**config.mk**
```make
export PLATFORM = ihp-sg13g2
export DESIGN_NAME = seq_alu
export DESIGN_NICKNAME = d
export VERILOG_FILES = /design/src/rtl/alu_pkg.sv /design/src/rtl/seq_alu_iter.sv /design/src/rtl/seq_alu.sv
export SDC_FILE = /design/constraint.sdc
export NUM_CORES = 1
export LEC_CHECK = 0
export BUFFER_PORTS_ARGS = -buffer_cell sg13g2_buf_2
export CORE_MARGIN = 24
export CORE_UTILIZATION = 61
export CTS_CLUSTER_SIZE = 7
export DETAILED_ROUTE_END_ITERATION = 7
export GPL_TIMING_DRIVEN = 0
export HOLD_SLACK_MARGIN = 0.03
export PLACE_DENSITY_LB_ADDON = 0.08
export RECOVER_POWER = 100
export SKIP_CTS_REPAIR_TIMING = 1
export SYNTH_ARGS = -nofsm -noshare
export SYNTH_HDL_FRONTEND = slang
export SYNTH_HIERARCHICAL = 1
export SYNTH_SLANG_ARGS = --single-unit
```
**constraint.sdc**
```tcl
create_clock -name clk -period 2.1 [get_ports clk]
set_input_delay 0.105 -clock clk [delete_from_list [all_inputs] [get_ports clk]]
set_output_delay 0.105 -clock clk [all_outputs]
set_load 0.02 [all_outputs]
```
**src/rtl/alu_pkg.sv**
```systemverilog
// ============================================================================
// Module      : alu_pkg
// Description : SELECT opcodes and FSM state encoding for seq_alu
// Revision    : 1.0 - initial release
// ============================================================================
`default_nettype none

package alu_pkg;

    localparam logic [2:0] OP_FWD  = 3'b000;
    localparam logic [2:0] OP_ADD  = 3'b001;
    localparam logic [2:0] OP_AND  = 3'b010;
    localparam logic [2:0] OP_OR   = 3'b011;
    localparam logic [2:0] OP_MULT = 3'b100;
    localparam logic [2:0] OP_SL   = 3'b101;
    localparam logic [2:0] OP_SRA  = 3'b110;
    localparam logic [2:0] OP_ROR  = 3'b111;

    typedef enum logic [0:0] {
        ST_IDLE = 1'b0,
        ST_EXEC = 1'b1
    } state_t;

    // Every opcode with bit 2 set runs on the iterative engine.
    function automatic logic is_iter_op(input logic [2:0] op);
        return op[2];
    endfunction

endpackage

`default_nettype wire

```
**src/rtl/seq_alu_iter.sv**
```systemverilog
// ============================================================================
// Module      : seq_alu_iter
// Description : 1-bit/cycle shift-add multiplier and shifter with down-counter
// Revision    : 1.0 - initial release
// ============================================================================
`default_nettype none

module seq_alu_iter
    import alu_pkg::*;
#(
    parameter int WIDTH = 8,
    parameter int SHW   = $clog2(WIDTH)
) (
    input  logic             clk,
    input  logic             rst_n,
    input  logic             i_load,
    input  logic [2:0]       i_op,
    input  logic [WIDTH-1:0] i_a,
    input  logic [WIDTH-1:0] i_b,
    input  logic [SHW:0]     i_n,
    output logic             o_done,
    output logic [WIDTH-1:0] o_value
);

    logic [2:0]       r_op;
    logic [WIDTH-1:0] r_acc;
    logic [WIDTH-1:0] r_mcand;
    logic [WIDTH-1:0] r_mplier;
    logic [SHW:0]     r_cnt;
    logic [WIDTH-1:0] w_next_acc;

    always_comb begin
        w_next_acc = r_acc;
        case (r_op)
            OP_MULT: w_next_acc = r_acc + (r_mplier[0] ? r_mcand : '0);
            OP_SL:   w_next_acc = {r_acc[WIDTH-2:0], 1'b0};
            OP_SRA:  w_next_acc = {r_acc[WIDTH-1], r_acc[WIDTH-1:1]};
            OP_ROR:  w_next_acc = {r_acc[0], r_acc[WIDTH-1:1]};
            default: w_next_acc = r_acc;
        endcase
    end

    always_ff @(posedge clk or negedge rst_n) begin
        if (!rst_n) begin
            r_op     <= OP_FWD;
            r_acc    <= '0;
            r_mcand  <= '0;
            r_mplier <= '0;
            r_cnt    <= '0;
        end else if (i_load) begin
            r_op     <= i_op;
            r_acc    <= (i_op == OP_MULT) ? '0 : i_a;
            r_mcand  <= i_a;
            r_mplier <= i_b;
            r_cnt    <= i_n;
        end else if (r_cnt != '0) begin
            r_acc    <= w_next_acc;
            r_mcand  <= {r_mcand[WIDTH-2:0], 1'b0};
            r_mplier <= {1'b0, r_mplier[WIDTH-1:1]};
            r_cnt    <= r_cnt - 1'b1;
        end
    end

    // The step taken on the edge where r_cnt==1 is the final one, so the
    // owner captures o_value on that same edge.
    assign o_done  = (r_cnt == {{SHW{1'b0}}, 1'b1});
    assign o_value = w_next_acc;

endmodule

`default_nettype wire

```
**src/rtl/seq_alu.sv**
```systemverilog
// ============================================================================
// Module      : seq_alu
// Description : Multi-cycle ALU with START/BUSY/DONE handshake
// Revision    : 1.0 - initial release
// ============================================================================
`default_nettype none

module seq_alu
    import alu_pkg::*;
#(
    parameter int WIDTH = 8
) (
    input  logic             clk,
    input  logic             rst_n,
    input  logic             i_start,
    input  logic [WIDTH-1:0] i_data1,
    input  logic [WIDTH-1:0] i_data2,
    input  logic [2:0]       i_select,
    output logic             o_busy,
    output logic             o_done,
    output logic [WIDTH-1:0] o_result,
    output logic             o_zero,
    output logic             o_ovf
);

    localparam int SHW = $clog2(WIDTH);
    localparam logic [SHW:0] C_WIDTH_N = (SHW+1)'(WIDTH);

    state_t           r_state;
    logic             r_busy;
    logic             r_done;
    logic [WIDTH-1:0] r_result;
    logic             r_zero;
    logic             r_ovf;

    logic [WIDTH-1:0] w_sum;
    logic             w_add_ovf;
    logic [WIDTH-1:0] w_simple;
    logic             w_big_shift;
    logic [SHW:0]     w_n;
    logic             w_load;
    logic             w_iter_done;
    logic [WIDTH-1:0] w_iter_value;

    assign w_sum       = i_data1 + i_data2;
    assign w_add_ovf   = (i_data1[WIDTH-1] == i_data2[WIDTH-1]) &&
                         (w_sum[WIDTH-1] != i_data1[WIDTH-1]);
    // Any bit at or above SHW set means the amount is >= WIDTH.
    assign w_big_shift = |i_data2[WIDTH-1:SHW];

    always_comb begin
        w_n = '0;
        case (i_select)
            OP_MULT:       w_n = C_WIDTH_N;
            OP_SL, OP_SRA: w_n = w_big_shift ? C_WIDTH_N : {1'b0, i_data2[SHW-1:0]};
            OP_ROR:        w_n = {1'b0, i_data2[SHW-1:0]};
            default:       w_n = '0;
        endcase
    end

    // Zero-length shifts and rotates fall through to the FWD path.
    always_comb begin
        w_simple = i_data1;
        case (i_select)
            OP_ADD:  w_simple = w_sum;
            OP_AND:  w_simple = i_data1 & i_data2;
            OP_OR:   w_simple = i_data1 | i_data2;
            default: w_simple = i_data1;
        endcase
    end

    assign w_load = (r_state == ST_IDLE) && i_start && is_iter_op(i_select) && (w_n != '0);

    seq_alu_iter #(
        .WIDTH (WIDTH),
        .SHW   (SHW)
    ) u_iter (
        .clk     (clk),
        .rst_n   (rst_n),
        .i_load  (w_load),
        .i_op    (i_select),
        .i_a     (i_data1),
        .i_b     (i_data2),
        .i_n     (w_n),
        .o_done  (w_iter_done),
        .o_value (w_iter_value)
    );

    always_ff @(posedge clk or negedge rst_n) begin
        if (!rst_n) begin
            r_state  <= ST_IDLE;
            r_busy   <= 1'b0;
            r_done   <= 1'b0;
            r_result <= '0;
            r_zero   <= 1'b0;
            r_ovf    <= 1'b0;
        end else begin
            r_done <= 1'b0;
            if (r_state == ST_IDLE) begin
                if (i_start) begin
                    if (w_load) begin
                        r_state <= ST_EXEC;
                        r_busy  <= 1'b1;
                    end else begin
                        r_result <= w_simple;
                        r_zero   <= (w_simple == '0);
                        r_ovf    <= (i_select == OP_ADD) && w_add_ovf;
                        r_done   <= 1'b1;
                    end
                end
            end else if (w_iter_done) begin
                r_state  <= ST_IDLE;
                r_busy   <= 1'b0;
                r_result <= w_iter_value;
                r_zero   <= (w_iter_value == '0);
                r_ovf    <= 1'b0;
                r_done   <= 1'b1;
            end
        end
    end

    assign o_busy   = r_busy;
    assign o_done   = r_done;
    assign o_result = r_result;
    assign o_zero   = r_zero;
    assign o_ovf    = r_ovf;

endmodule

`default_nettype wire

```
# Word-level counts from Yosys, hierarchy flattened
# Cells that the tools add are included.
dict set report classes {
  n_addsub 3
  n_eq_ne 16
  muxes 37
  bitwise_logic 3
  n_reduce_logical 16
}
# cell count
set op_table {}
lappend op_table {{two-way mux 8 bit} 12}
lappend op_table {{case mux 8 bit (4 select lines)} 1}
lappend op_table {{== test 3 bit (second input constant)} 8}
lappend op_table {{case mux 8 bit (3 select lines)} 1}
lappend op_table {{two-way mux 1 bit} 19}
lappend op_table {{adder 8 bit} 2}
lappend op_table {{logical NOT 8 bit} 2}
lappend op_table {{two-way mux 4 bit} 3}
lappend op_table {{case mux 4 bit (3 select lines)} 1}
lappend op_table {{bitwise AND 8 bit} 1}
lappend op_table {{OR 8 bit} 1}
lappend op_table {{nonzero test 4 bit} 2}
lappend op_table {{== test 3 x 2 -> 1 bit (second input constant)} 2}
lappend op_table {{AND reduction 3 bit} 2}
lappend op_table {{nonzero test 2 bit} 3}
lappend op_table {{logical AND 1 bit} 5}
lappend op_table {{OR reduction 5 bit} 1}
lappend op_table {{== test 4 x 1 -> 1 bit (second input constant)} 1}
lappend op_table {{subtractor 4 x 1 -> 4 bit (second input constant)} 1}
lappend op_table {{== test 3 x 1 -> 1 bit (second input constant)} 1}
lappend op_table {{inequality test 2 x 1 -> 1 bit (second input constant)} 1}
lappend op_table {{inequality test 2 bit (second input constant)} 1}
lappend op_table {{OR reduction 2 bit} 1}
lappend op_table {{== test 1 bit} 1}
lappend op_table {{2 further kinds} 2}
dict set report word_totals {
  ff_bits 44
  inputBits 22
  out_inout_bits 12
  wordCells 86
}

# Depth between registers and ports, before layout
# Gate-level depths: netlist of run 1.
dict set report logic_depth {
  depth_word 8
  ltp_mapped 13
  mapped_depth_nobuf 12
}

# Cells and area by module
# Netlist of run 1, hierarchy kept.
# mod instances cells_per_inst area_each_um2 seq_area_each_um2
set modules_own_cells {}
lappend modules_own_cells {seq_alu_iter 1 303 4127.4 1518.7}
lappend modules_own_cells {seq_alu 1 207 2531.0 636.9}

# Least setup slack after synthesis of run 1
# No wires, ideal clock.
dict set report synth_path {
  path_type {reg-to-reg}
  from {register u_iter.r_acc[0]}
  to {register r_zero, in the netlist o_zero}
  t_arrival_ns 1.402
  t_required_ns 1.972
  path_slack_ns 0.570
  stages_incl_launch_ff 13
  path_buffers 0
  period_less_slack_ns 1.530
  path_cell_list {dfrbpq_1 -> and2_2 -> a221oi_1 -> a221oi_1 -> or3_1 -> and3_1 -> a21o_1 -> a21o_1 -> nor2_1 -> nand4_1 -> nor2_1 -> a21oi_1 -> o21ai_1}
}
dict set report synth_via {
  elab_chain_len 5
}
# element line_no
set synth_lines {}
lappend synth_lines {{from (decl)} seq_alu_iter.sv:26} ;# logic [WIDTH-1:0] r_acc;
lappend synth_lines {{from (signal assigned)} seq_alu_iter.sv:52} ;# r_acc <= (i_op == OP_MULT) ? '0 : i_a;
lappend synth_lines {{from (signal assigned)} seq_alu_iter.sv:57} ;# r_acc <= w_next_acc;
lappend synth_lines {{adder 8 bit} seq_alu_iter.sv:35} ;# OP_MULT: w_next_acc = r_acc + (r_mplier[0] ? r_mcand : '0);
lappend synth_lines {{case mux 8 bit (4 select lines)} seq_alu_iter.sv:34} ;# case (r_op)
lappend synth_lines {{named net w_iter_value[5]} seq_alu.sv:43} ;# logic [WIDTH-1:0] w_iter_value;
lappend synth_lines {{logical NOT 8 bit} seq_alu.sv:115} ;# r_zero <= (w_iter_value == '0);
lappend synth_lines {{two-way mux 1 bit} seq_alu.sv:111} ;# end else if (w_iter_done) begin
lappend synth_lines {{two-way mux 1 bit} seq_alu.sv:99} ;# if (r_state == ST_IDLE) begin
lappend synth_lines {{to (signal assigned)} seq_alu.sv:106} ;# r_zero <= (w_simple == '0);
lappend synth_lines {{to (signal assigned)} seq_alu.sv:115}
lappend synth_lines {{to (decl)} seq_alu.sv:33} ;# logic r_zero;
# The timed path passes the listed nets, and every way through them passes these cells. The select of a mux whose other input is x is not followed.
# A chain may end at the register's enable or synchronous reset.

# Final worst setup path of run 1
dict set report layout_path {
  from {register u_iter.r_acc[2]}
  to {register r_zero, in the netlist o_zero}
}
# Same word-level chain as after synthesis.

==> results of run 1 <==
## critical path, stage by stage (launching register included)
cell,delay (ns)
dfrbpq_1,0.19
buf_8,0.07
buf_1,0.15
or2_2,0.15
nand2_1,0.10
a221oi_1,0.29
o21ai_1,0.16
mux2_1,0.16
nand4_1,0.18
nor2_1,0.10
nand4_1,0.13
nor2_1,0.07
a21oi_1,0.04
o21ai_1,0.04
## stage by stage
step,cell area [um^2],hold slack (ns),utilization
6_report,7400,0.0585,0.723
5_1_grt,7400,0.0495,0.723
4_1_cts,7420,0.0407,0.724
3_5_place_dp,7260,0.275,0.710
3_3_place_gp,6960,0.272,0.680
2_1_floorplan,6660,0.201,-
## layer usage
metal | part of all wire | wire length [um]
Metal5 | 0.0023 | 36
Metal3 | 0.44 | 6870
Metal2 | 0.49 | 7740
Metal4 | 0.071 | 1120
## Yosys cell counts, types with 2 or more instances
cell      count  area, um^2
nand3b_1      6        76.2
inv_1        23         125
nor3_1       20         181
mux2_1        9         163
nor4_1        7        76.2
buf_1        21         152
o21ai_1      72         653
a21o_1       11         140
buf_4         5        72.6
nand4_1       5        54.4
or4_1         4        58.1
xor2_1        4        58.1
or3_1         5        63.5
or2_2         3        32.7
a21oi_1      40         363
nor2_1       34         247
or2_1         6        54.4
nor3_2        2        32.7
and3_1        3        38.1
xnor2_1       7         102
a221oi_1     16         232
nand2_1      67         486
buf_8         6         142
and2_1       25         227
nor2b_1      10        90.7
nand2b_1     14         127
dfrbpq_1     44        2160
nand3_1      20         181
a22oi_1      12         130
buf_2         2        18.1
## cell type report
| cell class | count | area [um^2] |
|---|---|---|
| buffer | 34 | 368 |
| clock buffer | 9 | 131 |
| clock inverter | 4 | 21.8 |
| fill | 523 | 2830 |
| inverter | 23 | 125 |
| multi-input combinational | 409 | 4010 |
| sequential | 44 | 2160 |
| timing repair buffer | 77 | 595 |
## final timing paths
path                                         to             from  slack [ns]  depth (start not counted)
worst min-delay path             u_iter/r_op[1]      i_select[1]        0.06                          3
worst max register to register           o_zero  u_iter/r_acc[2]        0.14                         13
worst min register to register      o_result[0]      o_result[0]        0.28                          2
worst max-delay path                     o_zero  u_iter/r_acc[2]        0.14                         13
max in group asynchronous                o_busy            rst_n        1.35                          3
min in group asynchronous       u_iter/r_cnt[1]            rst_n        0.11                          1
## registers in the layout, indices dropped and copies added (netlist names)
name / count
o_result: 8
u_iter/r_acc: 8
u_iter/r_mcand: 8
u_iter/r_mplier: 8
u_iter/r_cnt: 4
u_iter/r_op: 3
o_busy: 1
o_done: 1
o_ovf: 1
o_zero: 1
r_state: 1
## report_power, final
group | internal [mW] | switching, mW
clock | 0.163 | 0.190
sequential | 1.62 | 0.163
combinational | 0.842 | 1.20
## cells by family after synthesis
group                  after synthesis  share of synthesized area
buffers and inverters               57                     0.0766
AND/OR/NAND/NOR                    236                      0.315
flip-flops                          44                      0.324
multiplexers                        10                     0.0302
AO/OA/AOI/OAI                      152                      0.230
XOR/XNOR                            11                     0.0240
==> flow_summary_export.csv, run 1 <==
group,metric,value,unit
sta,relSlewSlack,0.822,
global_routing,gr-usage-metal2,0.233,
sta,finalSetupTns,0,ns
drt,drt-initial-drc-count,374,
setup_path,worstPathMaxFanout,8,
cells_and_area,layout-area-overhead-vs-synth,11.2,%
flow_run,cap_viol_max_count,0,
clock_network,clockRootBuffer,"buf_4",
clock_network,cts_tree,"built",
power_and_ir_drop,power,4.18,mW
cells_and_area,final_common_cell,"buf_1",
drt,drtPass1Iterations,5,
die,n_tap_cell,0,
sta,hold_viol_final,0,
sta,skew,0.00755,ns
status,status,"completed",
sta,drv_fanout,0,
placement,dpl.hpwl,12.5,mm
synth,syn_area_per_cell,13.1,um^2
cells_and_area,layout.cells.non_filler,600,
global_routing,grt_antenna_before_repair,0,
global_routing,grtUsagemetal3,0.136,
die,initial_core_util,0.650,
setup_path,path_class,"reg2reg",
clock_network,clkLatencyLatePin,0.23,ns
synth,syn_area,6660,um^2
clock_network,cts_buffers,9,
cells_and_area,drive_gt1_frac,0.0883,
placement,place_congestion,0.541,
drt,via_per_inst,7.01,
die,rows,26,
cells_and_area,final_cell_mix,"79 x buf_1, 72 x o21ai_1, 67 x nand2_1",
drt,drc,0,
sta,rsz0062_at_grt,"yes",
global_routing,track_usage,0.0904,
sta,fin_crit_sh,0.932,
global_routing,grt_pass1_vias,3875,
synth,syn_inst,510,
clock_network,clk_pin_slew,0.05,ns
global_routing,grt_pass1_wl,24.8,mm
placement,dpl_worst_slack,-0.0648,ns
die,ios,34,
hold_path,holdCritPathClass,"in2reg",
cells_and_area,antennaDiodeCount,0,
die,die_width,152,um
synth,synth.distinct_cells,37,
sta,setup_slack,0.142,ns
placement,place_inst,585,
sta,slew_violations,0,
drt,wl_per_cell,26.3,um
clock_network,clkSinkCount,44,
global_routing,metal4_usage,0.00347,
synth,ys_warn_count,4,
drt,routed_wl,15.8,mm
die,dieArea,23300,um^2
cells_and_area,nNetsFinal,620,
setup_path,worstPathRequired,2.20,ns
setup_path,worstSetupStartpointType,"flip-flop",
setup_path,cp_data_arrival_time,2.06,ns
global_routing,grt_max_degree,9,
global_routing,busiest_layer,"Metal2",
drt,drtAntennaViolNets,0,
sta,finalSetupViolations,0,
synth,synth_ff_type,"dfrbpq_1",
die,core_region_area,10200,um^2
power_and_ir_drop,ir_drop,10.7,mV
sta,worst_pin_slew,0.448,ns
drt,dr_total_vias,4207,
global_routing,overflow,0,
placement,io_buffers,33,
synth,yosysSeqAreaShare,0.324,
clock_network,htreeDepth,3,
clock_network,clockBufferDepth,2,
die,die_h,152,um
power_and_ir_drop,power.density,565,nW/um^2
power_and_ir_drop,leakage,212,nW
setup_path,endpoint_kind,"flip-flop",
synth,yosys_register_bits,44,
synth,synth_nets,532,
sta,max_freq,0.511,GHz
sta,min_period,1.96,ns
No activity file was read; power rests on OpenSTA's default activity.
==> run 2, diff against run 1 <==
Settings changed: CORE_UTILIZATION 61 to 66, GPL_ROUTABILITY_DRIVEN set to 0, SKIP_LAST_GASP set to 1.
Clock period 2.1 ns to 2.4 ns, I/O delays scaled along.
==> flow_summary_export.csv, run 2 (synthesis results as in run 1) <==
group,metric,value,unit
status,status,"completed",
die,initial_core_util,0.702,
global_routing,grt_antenna_before_repair,0,
clock_network,clkSinkCount,44,
global_routing,grt_max_degree,9,
cells_and_area,drive_gt1_frac,0.0753,
clock_network,clockBufferDepth,2,
global_routing,grt_pass1_vias,3922,
global_routing,track_usage,0.0999,
drt,via_per_inst,7.07,
cells_and_area,utilization,0.775,
die,die_h,148,um
setup_path,crit_buf_inv,8,
global_routing,overflow,0,
die,rows,25,
drt,drc,0,
clock_network,clockRootBuffer,"buf_4",
setup_path,cp_data_arrival_time,2.15,ns
power_and_ir_drop,pwr-share-comb,0.484,
drt,wl_per_cell,26.3,um
cells_and_area,final_area,7350,um^2
power_and_ir_drop,internal-power,2.28,mW
drt,drt-initial-drc-count,589,
setup_path,worstSetupStartpointType,"input pin",
die,n_tap_cell,0,
drt,routed_wl,15.7,mm
cells_and_area,multiInputGateArea,3980,um^2
placement,dpl.hpwl,12.5,mm
die,dieArea,22000,um^2
sta,fin_crit_sh,0.856,
placement,io_buffers,33,
clock_network,clk_pin_slew,0.05,ns
cells_and_area,antennaDiodeCount,0,
setup_path,crit_top_cell,"buf_1",
drt,dr_total_vias,4226,
sta,relSlewSlack,0.847,
cells_and_area,ff_latch_area,2160,um^2
power_and_ir_drop,ir_drop,4.18,mV
setup_path,crit_family,"buffers and inverters",
power_and_ir_drop,switching_share,0.374,
sta,worst_pin_slew,0.384,ns
power_and_ir_drop,p_seq_frac,0.430,
cells_and_area,num-fill-cells,467,
power_and_ir_drop,p_switching,1.37,mW
cells_and_area,final_cell_mix,"81 x buf_1, 72 x o21ai_1, 67 x nand2_1",
cells_and_area,final_common_cell,"buf_1",
sta,min_period,2.05,ns
die,core_region_area,9480,um^2
sta,rsz0062_at_grt,"no",
drt,drtPass1Iterations,5,
setup_path,worstPathRequired,2.49,ns
clock_network,cts_buffers,9,
global_routing,grt_pass1_wl,25.6,mm
hold_path,holdCritPathClass,"in2reg",
drt,wl_metal4,1.26,mm
cells_and_area,nNetsFinal,618,
setup_path,crit_slowest_cell,"nor3_1",
die,ios,34,
sta,hold_viol_final,0,
setup_path,path_class,"in2reg",
clock_network,htreeDepth,3,
sta,finalSetupViolations,0,
setup_path,slowest_delay,0.25,ns
drt,drtAntennaViolNets,0,
sta,drv_fanout,0,
flow_run,cap_viol_max_count,0,
setup_path,endpoint_kind,"flip-flop",
drt,routed-wl-metal3,6.82,mm
sta,max_freq,0.487,GHz
placement,place_area,7260,um^2
setup_path,path_cells,"buf_1 -> buf_1 -> buf_1 -> or4_1 -> o21ai_1 -> a21oi_1 -> o21ai_1 -> nor3_1 -> buf_8 -> buf_1 -> buf_1 -> buf_1 -> buf_1 -> nand2_1 -> o21ai_1",
power_and_ir_drop,power.density,496,nW/um^2
sta,finalSetupTns,0,ns
clock_network,cts_tree,"built",
clock_network,clkLatencyLatePin,0.23,ns
power_and_ir_drop,leakage,168,nW
die,die_width,148,um
power_and_ir_drop,pwr-share-clk,0.086,
sta,skew,0.00987,ns
cells_and_area,layout-area-overhead-vs-synth,10.4,%
setup_path,worstPathMaxFanout,8,
drt,wl_metal2,7.58,mm
sta,slew_violations,0,
==> run 2: changes by cell type in the layout (fill, tap and decap cells not counted), sizes merged <==
| cell | before | now |
|---|---|---|
| buf | 120 | 118 |
==> run 2: worst paths after layout <==
| path | startpoint | end | slack, ns | cells past startpoint |
|---|---|---|---|---|
| max | i_data2[4] | u_iter/r_mplier[7] | 0.35 | 15 |
| min | i_select[1] | u_iter/r_op[1] | 0.08 | 3 |
| max reg2reg | u_iter/r_acc[1] | o_zero | 0.35 | 14 |
| min reg2reg | o_result[1] | o_result[1] | 0.29 | 2 |
| max in group asynchronous | rst_n | u_iter/r_op[0] | 1.48 | 4 |
| min in group asynchronous | rst_n | u_iter/r_cnt[0] | 0.13 | 1 |
==> run 2: worst reg2reg max path, stage delays in order, from the launching register on <==
cell and delay (ns):
dfrbpq_1 0.17, buf_1 0.10, buf_1 0.17, or2_1 0.14, a21o_1 0.15, a21oi_1 0.12, xnor2_1 0.15, nand3_1 0.15
nand2_1 0.09, nand3_1 0.16, nor4_1 0.22, nand4_1 0.16, nor2_1 0.08, a21oi_1 0.05, o21ai_1 0.04
==> run 2: final cells by class <==
| type | instances | area share |
|---|---|---|
| buffer | 34 | 0.0481 |
| clock buffer | 9 | 0.0178 |
| inverter | 23 | 0.0170 |
| clock inverter | 4 | 0.00296 |
| sequential | 44 | 0.293 |
| timing repair buffer | 75 | 0.0785 |
| multi-input combinational | 409 | 0.542 |
==> run 2: metal layers <==
metal   GRT usage  part of all wire
Metal2      0.258              0.48
Metal3      0.151              0.43
Metal4    0.00376             0.080
Metal5          0            0.0046
==> run 2: metrics by stage <==
| stage | instances | total power [mW] | hold WS (ns) | setup WS (ns) |
|---|---|---|---|---|
| after floorplan | 510 | 2.77 | 0.216 | 0.870 |
| after global placement | 543 | 3.16 | 0.272 | 0.607 |
| after detailed placement | 585 | 3.33 | 0.281 | 0.266 |
| after CTS | 598 | 3.64 | 0.0621 | 0.426 |
| after global routing | 598 | 3.87 | 0.0632 | 0.121 |
| final | 598 | 3.65 | 0.0751 | 0.347 |
==> run 2: power groups by stage <==
stage / Sequential [mW] / Combinational [mW] / Clock [mW]
after CTS: 1.57 / 1.76 / 0.315
after global routing: 1.60 / 1.93 / 0.342
final: 1.57 / 1.76 / 0.313
after floorplan: 1.59 / 1.18 / 0
after detailed placement: 1.58 / 1.74 / 0
after global placement: 1.58 / 1.58 / 0
